===== src/rtl/board_pkg.sv =====
// board_pkg: board clock, derived default timings and debounce FSM state encoding.
package board_pkg;
  localparam int CLK_HZ = 27_000_000;
  localparam int DEBOUNCE_DEFAULT = CLK_HZ / 100;
  localparam int LONG_DEFAULT = CLK_HZ;
  typedef enum logic [2:0] {
    RELEASED     = 3'd0,
    PRESS_WAIT   = 3'd1,
    PRESSED      = 3'd2,
    LONG_HELD    = 3'd3,
    RELEASE_WAIT = 3'd4
  } btn_state_e;
endpackage


===== src/rtl/sync_2ff.sv =====
// sync_2ff: two-flop synchroniser for an asynchronous board input, with selectable reset value.
module sync_2ff #(
  parameter bit RST_VAL = 1'b0
) (
  input  logic clk,
  input  logic rst,
  input  logic d,
  output logic q
);
  logic meta_q, sync_q;
  always_ff @(posedge clk) begin
    if (!rst) begin
      meta_q <= RST_VAL;
      sync_q <= RST_VAL;
    end else begin
      meta_q <= d;
      sync_q <= meta_q;
    end
  end
  assign q = sync_q;
endmodule


===== src/rtl/button_debounce.sv =====
// button_debounce: synchronised, debounced push-button with press/release/long events and press counter.
module button_debounce
  import board_pkg::*;
#(
  parameter int DEBOUNCE_CYCLES = DEBOUNCE_DEFAULT,
  parameter int LONG_CYCLES     = LONG_DEFAULT,
  parameter bit ACTIVE_LOW      = 1'b1
) (
  input  logic       clk,
  input  logic       rst,
  input  logic       button,
  output logic       btn_level,
  output logic       btn_press,
  output logic       btn_release,
  output logic       btn_long,
  output logic [7:0] press_cnt
);
  localparam int DW = $clog2(DEBOUNCE_CYCLES + 1);
  localparam int LW = $clog2(LONG_CYCLES + 1);
  localparam logic [DW-1:0] DEB_LAST  = DW'(DEBOUNCE_CYCLES);
  localparam logic [LW-1:0] HOLD_LAST = LW'(LONG_CYCLES);
  logic sync_s, pressed_s;
  btn_state_e state_q, state_d;
  logic [DW-1:0] deb_q, deb_d, deb_inc;
  logic [LW-1:0] hold_q, hold_d, hold_inc;
  logic [7:0] cnt_q, cnt_d;
  logic long_done_q, long_done_d, level_q, level_d;
  logic press_q, press_d, release_q, release_d, long_q, long_d;
  sync_2ff #(.RST_VAL(ACTIVE_LOW)) u_sync (
    .clk (clk),
    .rst (rst),
    .d   (button),
    .q   (sync_s)
  );
  assign pressed_s = sync_s ^ ACTIVE_LOW;
  assign deb_inc   = deb_q + DW'(1);
  assign hold_inc  = hold_q + LW'(1);
  always_comb begin
    state_d     = state_q;
    deb_d       = deb_q;
    hold_d      = hold_q;
    cnt_d       = cnt_q;
    long_done_d = long_done_q;
    level_d     = level_q;
    press_d     = 1'b0;
    release_d   = 1'b0;
    long_d      = 1'b0;
    case (state_q)
      RELEASED: begin
        if (pressed_s) begin
          state_d = PRESS_WAIT;
          deb_d   = DW'(1);
        end
      end
      PRESS_WAIT: begin
        if (!pressed_s) begin
          state_d = RELEASED;
        end else if (deb_inc == DEB_LAST) begin
          state_d = PRESSED;
          level_d = 1'b1;
          press_d = 1'b1;
          cnt_d   = cnt_q + 8'd1;
          hold_d  = '0;
        end else begin
          deb_d = deb_inc;
        end
      end
      PRESSED: begin
        if (!pressed_s) begin
          state_d = RELEASE_WAIT;
          deb_d   = DW'(1);
        end else if (hold_inc == HOLD_LAST) begin
          state_d     = LONG_HELD;
          hold_d      = hold_inc;
          long_d      = 1'b1;
          long_done_d = 1'b1;
        end else begin
          hold_d = hold_inc;
        end
      end
      LONG_HELD: begin
        if (!pressed_s) begin
          state_d = RELEASE_WAIT;
          deb_d   = DW'(1);
        end
      end
      RELEASE_WAIT: begin
        // a bounce back to pressed resumes the press without a new event
        if (pressed_s) begin
          state_d = long_done_q ? LONG_HELD : PRESSED;
        end else if (deb_inc == DEB_LAST) begin
          state_d     = RELEASED;
          level_d     = 1'b0;
          release_d   = 1'b1;
          long_done_d = 1'b0;
        end else begin
          deb_d = deb_inc;
        end
      end
      default: state_d = RELEASED;
    endcase
  end
  always_ff @(posedge clk) begin
    if (!rst) begin
      state_q     <= RELEASED;
      deb_q       <= '0;
      hold_q      <= '0;
      cnt_q       <= '0;
      long_done_q <= 1'b0;
      level_q     <= 1'b0;
      press_q     <= 1'b0;
      release_q   <= 1'b0;
      long_q      <= 1'b0;
    end else begin
      state_q     <= state_d;
      deb_q       <= deb_d;
      hold_q      <= hold_d;
      cnt_q       <= cnt_d;
      long_done_q <= long_done_d;
      level_q     <= level_d;
      press_q     <= press_d;
      release_q   <= release_d;
      long_q      <= long_d;
    end
  end
  assign btn_level   = level_q;
  assign btn_press   = press_q;
  assign btn_release = release_q;
  assign btn_long    = long_q;
  assign press_cnt   = cnt_q;
endmodule


===== config.mk =====
export PLATFORM = asap7
export DESIGN_NAME = button_debounce
export DESIGN_NICKNAME = d
export VERILOG_FILES = /design/src/rtl/board_pkg.sv /design/src/rtl/sync_2ff.sv /design/src/rtl/button_debounce.sv
export SDC_FILE = /design/constraint.sdc
export NUM_CORES = 1
export LEC_CHECK = 0
export BUFFER_PORTS_ARGS = -buffer_cell BUFx2_ASAP7_75t_R
export CORE_UTILIZATION = 45
export CORNER = BC
export DETAILED_ROUTE_END_ITERATION = 8
export SYNTH_ARGS = -nofsm -noshare
export SYNTH_HDL_FRONTEND = slang
export SYNTH_SLANG_ARGS = --single-unit

===== constraint.sdc =====
# times in ps, capacitances in fF
create_clock -name clk -period 390 [get_ports clk]
set_clock_uncertainty 20 [all_clocks]
set_input_delay 19.5 -clock clk [delete_from_list [all_inputs] [get_ports clk]]
set_output_delay 19.5 -clock clk [all_outputs]
set_load 5 [all_outputs]

==> results of run 1 <==
==> final cells by class <==
cell class | count | area [um2]
well taps | 80 | 2.33
multi-input cells | 296 | 32.6
repair buffers | 28 | 2.22
flip-flops and latches | 62 | 18.1
clock inverters | 2 | 0.219
inverters | 45 | 1.97
fillers | 615 | 58.2
clock buffers | 14 | 2.70
==> tightest hold or removal path, stage by stage <==
cell,delay [ps]
BUFx2,10
BUFx2,13
BUFx2,12
INVx1,15
NOR2x1,12
==> timing repair <==
| action | 4_1_cts | 5_1_grt |
|---|---|---|
| hold endpoints to repair | 5 | 0 |
| hold buffers | 6 | 0 |
| endpoints found under the setup margin | 0 | 0 |
==> power by group through the flow <==
stage	logic, mW	registers, mW	clock network (mW)
finish	0.0200	0.243	0.299
CTS	0.0202	0.243	0.301
global placement	0.0189	0.252	0
global route	0.0212	0.242	0.310
floorplan	0.0186	0.250	0
detailed placement	0.0188	0.252	0
==> sequential cells by signal, summed over array words and instances (netlist names) <==
| register | count |
|---|---|
| hold_q | 25 |
| deb_q | 19 |
| press_cnt | 8 |
| state_q | 3 |
| btn_level | 1 |
| btn_long | 1 |
| btn_press | 1 |
| btn_release | 1 |
| long_done_q | 1 |
| u_sync.meta_q | 1 |
| u_sync.q | 1 |
==> cell families (layout without fill, tap and decap cells) <==
group                     count (synthesis)  count (layout)  share of synthesized area, %
xor gates and xnor gates                 17              17                          5.04
AOI/OAI and AO/OA                        95              95                          21.1
buffers and inverters                    70              89                          7.25
and+or+nand+nor                         184             184                          33.5
DFF                                      62              62                          33.1
==> metal layers <==
metal | global-route usage [%] | up-vias | wire length (um)
M7 | 0 | - | 0
M6 | 0 | 0 | 0
M5 | 1.95 | 0 | 18
M4 | 3.13 | 22 | 69
M3 | 14.5 | 140 | 493
M2 | 17.1 | 2092 | 408
M1 | - | 1556 | -
==> cell usage in the layout (no fill, tap or decap), drive strengths merged <==
cell type,netlist,final
OA22,2,2
XNOR2,14,14
AND4,3,3
OA21,27,27
AOI211,3,3
OR5,18,18
OR2,15,15
AO21,12,12
AO22,3,3
OA211,14,14
AO211,1,1
DFFHQN,62,62
OR4,23,23
OR3,30,30
OA31,5,5
AND2,24,24
NAND2,11,11
AOI22,1,1
BUF,25,42
OAI22,5,5
AO31,1,1
NAND3,3,3
AO32,4,4
NOR3,11,11
AND3,26,26
XOR2,3,3
NOR2,20,20
OAI21,16,16
INV,45,47
AOI21,1,1
==> final timing paths <==
| path | from | end | slack [ps] | depth (start not counted) |
|---|---|---|---|---|
| worst min register to register | u_sync.meta_q | u_sync.q | 11 | 1 |
| worst max-delay path | deb_q[1] | deb_q[8] | 26 | 9 |
| worst min-delay path | rst | hold_q[24] | 3 | 5 |
| worst max register to register | deb_q[1] | deb_q[8] | 26 | 9 |
==> summary.md, run 1 <==
| Metric | Value |
|---|---|
| Count leader, synth | `DFFHQNx1` |
| Rows | `40` |
| Worst skew pair latency | `48 ps` |
| Routed length per instance | `1.88 um` |
| Clock Power Share | `53.2%` |
| Vias in the first global route | `3471` |
| Worst slew pin tran | `124 ps` |
| Async SR Flop Fraction | `0%` |
| Max-cap viol count | `0` |
| Ys Warns | `1` |
| Tmin final | `364 ps` |
| Worst setup EP type | `register` |
| Status | `complete, no violations` |
| Slowest CP cell | `OR4x2` |
| Flops & latches, synth | `62` |
| Internal power | `444 uW` |
| Synth area leader | `DFFHQNx1` |
| Share of the synthesized area in the top cell type | `33.1%` |
| First-pass GRT wire length | `1.62 mm` |
| Nets@finish | `445` |
| Finished Cell Area | `60.2 um2` |
| Area Growth Syn to Fin | `10.0%` |
| Critical Path Max Stage Delay | `50 ps` |
| Seq pwr share | `43.2%` |
| Crit path max fanout | `14` |
| Placer Congestion | `0.517` |
| Worst-path clk slew | `17 ps` |
| Sink Count | `62` |
| Die Wd | `13.0 um` |
| Die footprint | `170 um2` |
| Logic pwr share | `3.6%` |
| Largest net degree at the start of global routing | `41` |
| Buf/Inv on CP | `1` |
| Post-Place Cells | `505` |
| Antenna cells | `0` |
| Final Power | `562 uW` |
| PwrDens | `9330 mW/mm2` |
| Post-DP HPWL | `687 um` |
| Final Cycle Share | `93.3%` |
| Worst Path Arrival | `384 ps` |
| Final hold slack | `2.72 ps` |
| Worst hold path type | `primary input to register` |
| Pre-CTS setup slack | `25.7 ps` |
| Detail Route Antenna Nets | `0` |
| Die Height | `13.0 um` |
| Mapped Avg Cell Area | `0.128 um2` |
| Initial Util | `46.2%` |
| Max Transition Viols Final | `0` |
| Cell Area, Synth | `54.7 um2` |
| 1st-iter DRT viols | `95` |
| Number of setup buffers added after CTS | `0` |
| Non-filler cells, final | `527` |
| Top post-synthesis cells by count | `62 x DFFHQNx1, 45 x INVx1, 27 x OA21x2, 26 x AND3x1, 25 x OR3x1` |
| Commonest register cell after synthesis | `DFFHQNx1` |
| Slew headroom | `61.3%` |
| GRT Overall Usage | `7.51%` |
| Total CTS buffers | `9` |
| Synth cell types | `39` |
| Setup TNS | `0 ps` |
| Crit start category | `register` |
| # IOs | `15` |
| Via density | `7.23` |
| TritonCTS clock tree | `built` |
| Sw Pwr | `118 uW` |
| Synth top area cells | `DFFHQNx1 33%, OA21x2 5.0%, AND3x1 4.2%, OR3x1 4.0%, OR5x1 3.8%` |
| Placed Area | `56.8 um2` |
| H-tree levels | `3` |
| Syn Inst Count | `428` |
| CTS max path bufs | `2` |
| Detailed Route WL | `989 um` |
| Drc violations | `0` |
| Post-synth net total | `431` |
| Sw Ratio | `21.0%` |
| Fin. Hold Viols | `0` |
| Peak supply drop | `7.40 mV` |
| TritonRoute pass-1 iters | `4` |
| PortBufs | `14` |
| Core outline area | `118 um2` |
| Delay-heaviest family, CP | `simple AND/OR/NAND/NOR gates` |
| Sequential share of the synthesized area | `33.1%` |
| Worst EP required | `411 ps` |
| RSZ-0062 raised after global routing | `false` |
| Clock root buffer | `BUFx4` |
| Fmax | `2.75 GHz` |
| Post-layout util | `50.8%` |
| Final setup violation count | `0` |
| GRT overflow | `0` |
| Fraction of layout cells with a size suffix above 1 | `35.1%` |
| Number of gates resized after cts | `0` |
| Leakage | `38.8 nW` |
| Crit path kind | `register to register` |
| CP most frequent cell | `OR4x2` |
| Worst-path cell chain | `OR4x2, OR4x2, OR5x1, AO21x1, AO22x2, NOR2x1, BUFx6f, AND2x2, OA21x2` |
| Vias | `3810` |
| Final WS setup | `26.1 ps` |
(Power assumes the default switching activity.)
==> run 2: changes to the inputs <==
--- a/config.mk
+++ b/config.mk
@@ -5,6 +5,7 @@
 export SDC_FILE = /design/constraint.sdc
 export NUM_CORES = 1
 export LEC_CHECK = 0
+export ABC_AREA = 1
 export BUFFER_PORTS_ARGS = -buffer_cell BUFx2_ASAP7_75t_R
 export CORE_UTILIZATION = 45
 export CORNER = BC
==> summary.md, run 2 <==
| Metric | Value |
|---|---|
| Number of gates resized after cts | `0 (unchanged)` |
| Async SR Flop Fraction | `0% (unchanged)` |
| Tmin final | `349 ps (-15.3 ps)` |
| Peak supply drop | `2.18 mV (-71%)` |
| Routed length per instance | `1.75 um (-6.7%)` |
| Largest net degree at the start of global routing | `29 (-29%)` |
| Max Transition Viols Final | `0 (unchanged)` |
| Total CTS buffers | `9 (unchanged)` |
| H-tree levels | `3 (unchanged)` |
| RSZ-0062 raised after global routing | `false` |
| Worst hold path type | `register to register` |
| Fin. Hold Viols | `0 (unchanged)` |
| Fmax | `2.87 GHz (+4.4%)` |
| Flops & latches, synth | `62 (unchanged)` |
| Synth area leader | `DFFHQNx1` |
| M4 routed WL | `60 um (-13%)` |
| Most frequent cells in the layout | `101 x NOR2x1, 84 x NAND2x1, 79 x INVx1, 62 x DFFHQNx1, 46 x OAI21x1` |
| Commonest non-fill, non-tap cell in the layout | `NOR2x1` |
| Cell Area, Synth | `70.3 um2 (+29%)` |
| Slew headroom | `55.1% (-6.2 points)` |
| Sequential share of the synthesized area | `25.7% (-7.4 points)` |
| Post-layout util | `48.5% (-2.3 points)` |
| Crit path kind | `register to register` |
| Detail Route Antenna Nets | `0 (unchanged)` |
| Placed Area | `72.7 um2 (+28%)` |
| Worst Path Arrival | `364 ps (-21 ps)` |
| GRT Overall Usage | `7.75% (+0.24 points)` |
| # IOs | `15 (unchanged)` |
| Crit start category | `register` |
| Detailed Route WL | `1.27 mm (+28%)` |
| Syn Inst Count | `607 (+42%)` |
| M3 WL | `641 um (+30%)` |
| Synth cell types | `32 (-18%)` |
| Sink Count | `62 (unchanged)` |
| Final setup violation count | `0 (unchanged)` |
| Area Growth Syn to Fin | `6.76%` |
| Synth top area cells | `DFFHQNx1 26%, NOR2x1 13%, NAND2x1 10%, OAI21x1 7.6%, AOI21x1 6.3%` |
| Die Wd | `14.5 um (+11%)` |
| Die Height | `14.5 um (+11%)` |
| Mapped Avg Cell Area | `0.116 um2 (-9.3%)` |
| CTS max path bufs | `2 (unchanged)` |
| Number of setup buffers added after CTS | `0 (unchanged)` |
| Initial Util | `45.4% (-0.79 points)` |
| Reg with most FFs | `hold_q` |
| PortBufs | `14 (unchanged)` |
| Vias in the first global route | `4494 (+29%)` |
| TritonRoute pass-1 iters | `4 (unchanged)` |
| Leakage | `45.6 nW (+18%)` |
| Max-cap viol count | `0 (unchanged)` |
| Commonest register cell after synthesis | `DFFHQNx1` |
| Worst-path clk slew | `18 ps (about the same)` |
| Xor-xnor portion of the synthesized cell area | `5.04% (about the same)` |
| Antenna cells | `0 (unchanged)` |
| Rows | `46 (+15%)` |
| Clock root buffer | `BUFx4` |
| Count leader, synth | `NOR2x1` |
| Setup TNS | `0 ps (unchanged)` |
| Share of the synthesized area in the top cell type | `25.7% (-7.4 points)` |
| Via density | `6.45 (-11%)` |
| Adder-Cell Fraction of Synth Area | `0% (unchanged)` |
| DRT M2 WL | `540 um (+32%)` |
| Worst slew pin tran | `144 ps (+19.8 ps)` |
| TritonCTS clock tree | `built` |
| Worst skew pair latency | `49 ps (about the same)` |
| Final Cycle Share | `89.4% (-3.9 points)` |
| Post-DP HPWL | `987 um (+44%)` |
| Simple-gate portion of the synthesized area | `41.5% (+7.9 points)` |
| Final Power | `502 uW (-11%)` |
| Post-synthesis compound-gate area fraction | `19.8% (-1.3 points)` |
| Ys Warns | `1 (unchanged)` |
| Crit path max fanout | `10 (-4)` |
| Placer Congestion | `0.571 (+10%)` |
| Max FFs per register | `25 (unchanged)` |
| Post-synth net total | `610 (+42%)` |
| Core outline area | `155 um2 (+31%)` |
| Hold Buf Count CTS | `7 (+1)` |
| Worst EP required | `405 ps (-5 ps)` |
| Drc violations | `0 (unchanged)` |
| Fraction of layout cells with a size suffix above 1 | `22.2% (-13 points)` |
| Finished Cell Area | `75.1 um2 (+25%)` |
| Final WS setup | `41.4 ps (+15.3 ps)` |
| Nets@finish | `629 (+41%)` |
| PwrDens | `6690 mW/mm2 (-28%)` |
| Pre-CTS setup slack | `43.7 ps (+17.9 ps)` |
| First-pass GRT wire length | `2.09 mm (+29%)` |
| Top post-synthesis cells by count | `101 x NOR2x1, 84 x NAND2x1, 79 x INVx1, 62 x DFFHQNx1, 46 x OAI21x1` |
| GRT overflow | `0 (unchanged)` |
| Die footprint | `210 um2 (+24%)` |
| 1st-iter DRT viols | `47 (-51%)` |
| Status | `complete, no violations` |
| Largest family of logic cells by synthesized area | `simple AND/OR/NAND/NOR gates` |
| Worst setup EP type | `register` |
| Vias | `4660 (+22%)` |
[run 2: path summary, 6_finish.rpt]
kind	startpoint	endpoint	slack, ps	depth (start not counted)
worst max-delay path	deb_q[4]	hold_q[17]	41	14
worst min-delay path	u_sync.meta_q	u_sync.q	11	1
worst max register to register	deb_q[4]	hold_q[17]	41	14
worst min register to register	u_sync.meta_q	u_sync.q	11	1
[run 2: report_power, final]
group	internal (mW)	switching [mW]
sequential	0.241	0.00265
clock	0.102	0.105
combinational	0.0144	0.0368
total	0.357	0.145
[run 2: kinds of logic after synthesis]
group                     Yosys count
and+or+nand+nor                   297
AOI/OAI and AO/OA                 124
buffers and inverters             102
DFF                                62
xor gates and xnor gates           22
[run 2: per-stage QoR]
| stage | hold slack [ps] | std cells |
|---|---|---|
| floorplan | 4.74 | 607 |
| global placement | 10.5 | 700 |
| detailed placement | 10.7 | 700 |
| CTS | 11.0 | 723 |
| global route | 11.4 | 723 |
| finish | 11.0 | 723 |
[run 2: worst max-delay path, stage by stage (launching register included)]
cell	delay, ps
DFFHQNx1	56
NOR2x2	20
NAND2x1	18
NOR2x2	21
NAND2x2	22
XOR2x2	28
INVx1	9
NOR2x1	8
NAND2x1	12
NOR2x1	16
AOI21x1	19
NOR2x2	25
BUFx3	29
OA21x2	21
NOR2x1	7
[run 2: layout make-up]
class                      instances  area, um2
inverter                          82       3.63
multi-input combinational        443       46.7
clock buffer                      11       1.43
clock inverter                     5      0.481
timing repair buffer              28       2.14
sequential                        62       18.1
fill                             820       79.8
tap                               92       2.68
[run 2: metal layers]
layer / up-vias / track usage [%] / share of wire, %
M6: 0 / 0 / 0
M1: 1972 / - / -
M3: 128 / 16.3 / 51
M7: - / 0 / 0
M4: 23 / 1.77 / 4.7
M2: 2537 / 17.3 / 43
M5: 0 / 2.05 / 1.8
==> run 3: changes to the inputs <==
--- a/config.mk
+++ b/config.mk
@@ -10,6 +10,8 @@
 export CORE_UTILIZATION = 45
 export CORNER = BC
 export DETAILED_ROUTE_END_ITERATION = 8
+export PLACE_DENSITY_LB_ADDON = 0.08
+export RECOVER_POWER = 50
 export SYNTH_ARGS = -nofsm -noshare
 export SYNTH_HDL_FRONTEND = slang
 export SYNTH_SLANG_ARGS = --single-unit
==> summary.md, run 3 (synthesis results as in run 2) <==
| Metric | Value |
|---|---|
| Status | `complete, no violations` |
| DRT M2 WL | `543 um (+0.56%)` |
| Reg with most FFs | `hold_q` |
| Fin. Hold Viols | `0 (unchanged)` |
| Final Cycle Share | `91.9% (+2.5 points)` |
| Vias | `4643 (-0.36%)` |
| Clock root buffer | `BUFx4` |
| Setup TNS | `0 ps (unchanged)` |
| Nets@finish | `628 (-0.16%)` |
| First-pass GRT wire length | `2.12 mm (+1.3%)` |
| Worst R2R Setup Slack | `31 ps (-10 ps)` |
| Worst hold path type | `primary input to register` |
| TritonRoute pass-1 iters | `4 (unchanged)` |
| Post-DP HPWL | `1.00 mm (+1.3%)` |
| M3 WL | `662 um (+3.3%)` |
| Slew headroom | `62.4% (+7.3 points)` |
| CTS max path bufs | `2 (unchanged)` |
| GRT overflow | `0 (unchanged)` |
| PwrDens | `6390 mW/mm2 (-4.4%)` |
| Fill cell count | `849 (+3.5%)` |
| Peak supply drop | `1.91 mV (-12%)` |
| Crit path max fanout | `17 (+7)` |
| Die Height | `14.5 um (unchanged)` |
| Largest net degree at the start of global routing | `29 (unchanged)` |
| Max FFs per register | `25 (unchanged)` |
| Routed length per instance | `1.79 um (+2.1%)` |
| Worst hold start | `rst` |
| Reg2reg start | `deb_q[4]` |
| Worst Path Arrival | `377 ps (+13 ps)` |
| Fmax | `2.79 GHz (-2.8%)` |
| Drc violations | `0 (unchanged)` |
| Die footprint | `210 um2 (unchanged)` |
| Worst Hold End | `press_cnt[6]` |
| GRT Overall Usage | `7.92% (+0.18 points)` |
| Crit start category | `register` |
| Via density | `6.44 (about the same)` |
| Worst setup EP type | `register` |
| Placer Congestion | `0.560 (-1.8%)` |
| Worst slew pin tran | `120 ps (-23.4 ps)` |
| Commonest non-fill, non-tap cell in the layout | `NOR2x1` |
| RSZ-0062 raised after global routing | `false` |
| Hold Buf Count CTS | `5 (-2)` |
| Most frequent cells in the layout | `102 x NOR2x1, 86 x NAND2x1, 79 x INVx1, 62 x DFFHQNx1, 46 x OAI21x1` |
| Final WS setup | `31.5 ps (-9.90 ps)` |
| Total CTS buffers | `9 (unchanged)` |
| Sink Count | `62 (unchanged)` |
| Number of gates resized after cts | `0 (unchanged)` |
| Antenna cells | `0 (unchanged)` |
| PortBufs | `14 (unchanged)` |
| Final setup violation count | `0 (unchanged)` |
| Area of the multi-input gates | `46.5 um2 (-0.38%)` |
| Hold Crit Depth | `4 (+3)` |
| TritonCTS clock tree | `built` |
| Top layer in use | `M5` |
| Detailed Route WL | `1.29 mm (+1.8%)` |
| Area Growth Syn to Fin | `5.93%` |
| Pre-CTS setup slack | `43.6 ps (-0.0750 ps)` |
| R2R depth | `14 (unchanged)` |
| Number of setup buffers added after CTS | `0 (unchanged)` |
| Worst-path clk slew | `15 ps (-3 ps)` |
| # IOs | `15 (unchanged)` |
| Core outline area | `155 um2 (unchanged)` |
| Detail Route Antenna Nets | `0 (unchanged)` |
| Initial Util | `45.4% (unchanged)` |
| Die Wd | `14.5 um (unchanged)` |
| R2R Path End | `press_cnt[4]` |
| Fraction of layout cells with a size suffix above 1 | `21.5% (-0.72 points)` |
| Crit path kind | `register to register` |
| Vias in the first global route | `4426 (-1.5%)` |
| 1st-iter DRT viols | `63 (+34%)` |
| Tmin final | `359 ps (+9.90 ps)` |
| Leakage | `45.1 nW (-1.2%)` |
| Register Area | `18.1 um2 (unchanged)` |
| Worst EP required | `408 ps (+3 ps)` |
| Rows | `46 (unchanged)` |
| H-tree levels | `3 (unchanged)` |
| M4 routed WL | `63 um (+5.0%)` |
| Max-cap viol count | `0 (unchanged)` |
| Max Transition Viols Final | `0 (unchanged)` |
| Worst skew pair latency | `47 ps (-2 ps)` |
-- run 3: changes by cell type in the layout (fill, tap and decap cells not counted), sizes merged --
cell	previous run	this run
INV	87	82
BUF	39	42
-- run 3: power breakdown --
part           total, mW  leakage (nW)  switching [mW]  internal (mW)
Sequential         0.245          10.2         0.00263          0.242
Combinational     0.0518          33.7          0.0371         0.0146
Clock              0.180          1.22          0.0859         0.0941
Total              0.476          45.1           0.126          0.351
-- run 3: layout make-up --
| class | count | share of cell area [%] |
|---|---|---|
| Timing Repair Buffer | 27 | 2.74 |
| Clock buffer | 15 | 2.15 |
| Multi-Input combinational cell | 443 | 62.4 |
| Inverter | 82 | 4.87 |
| Tap cell | 92 | 3.60 |
| Sequential cell | 62 | 24.3 |
-- run 3: metal layers --
layer | track usage [%] | up-vias
M4 | 2.24 | 29
M3 | 16.6 | 131
M5 | 1.67 | 0
M2 | 17.7 | 2515
M6 | 0 | 0
M7 | 0 | -
M1 | - | 1968
-- run 3: worst max-delay path, stage by stage (launching register included) --
cell	delay (ps)
DFFHQNx1	54
NOR2x2	19
NAND2x1	18
NOR2x2	21
NAND2x1	30
INVx2	8
NAND2x1	17
XOR2x1	23
INVx2	13
NAND3x2	17
NOR2x2	12
BUFx2	33
NAND2x1	26
AND2x2	18
OA21x2	15
-- run 3: how the worst max path moves through the flow --
stage	slack, ps	to	start
finish	31	press_cnt[4]	deb_q[4]
CTS	45	hold_q[17]	deb_q[4]
detailed placement	44	hold_q[21]	deb_q[4]
global placement	48	hold_q[20]	deb_q[4]
global route	15	press_cnt[7]	deb_q[4]
floorplan	68	press_cnt[6]	deb_q[4]
-- run 3: stage by stage --
stage          instance area (um2)  power (mW)  utilization, %  hold slack, ps  std cells
2_1_floorplan                 70.3       0.299               -            4.74        607
3_3_place_gp                  72.7       0.303            46.9            10.8        700
3_5_place_dp                  72.7       0.304            46.9            10.9        700
4_1_cts                       74.6       0.481            48.2           0.835        720
5_1_grt                       74.5       0.490            48.1            3.50        721
6_report                      74.5       0.476            48.1            2.86        721
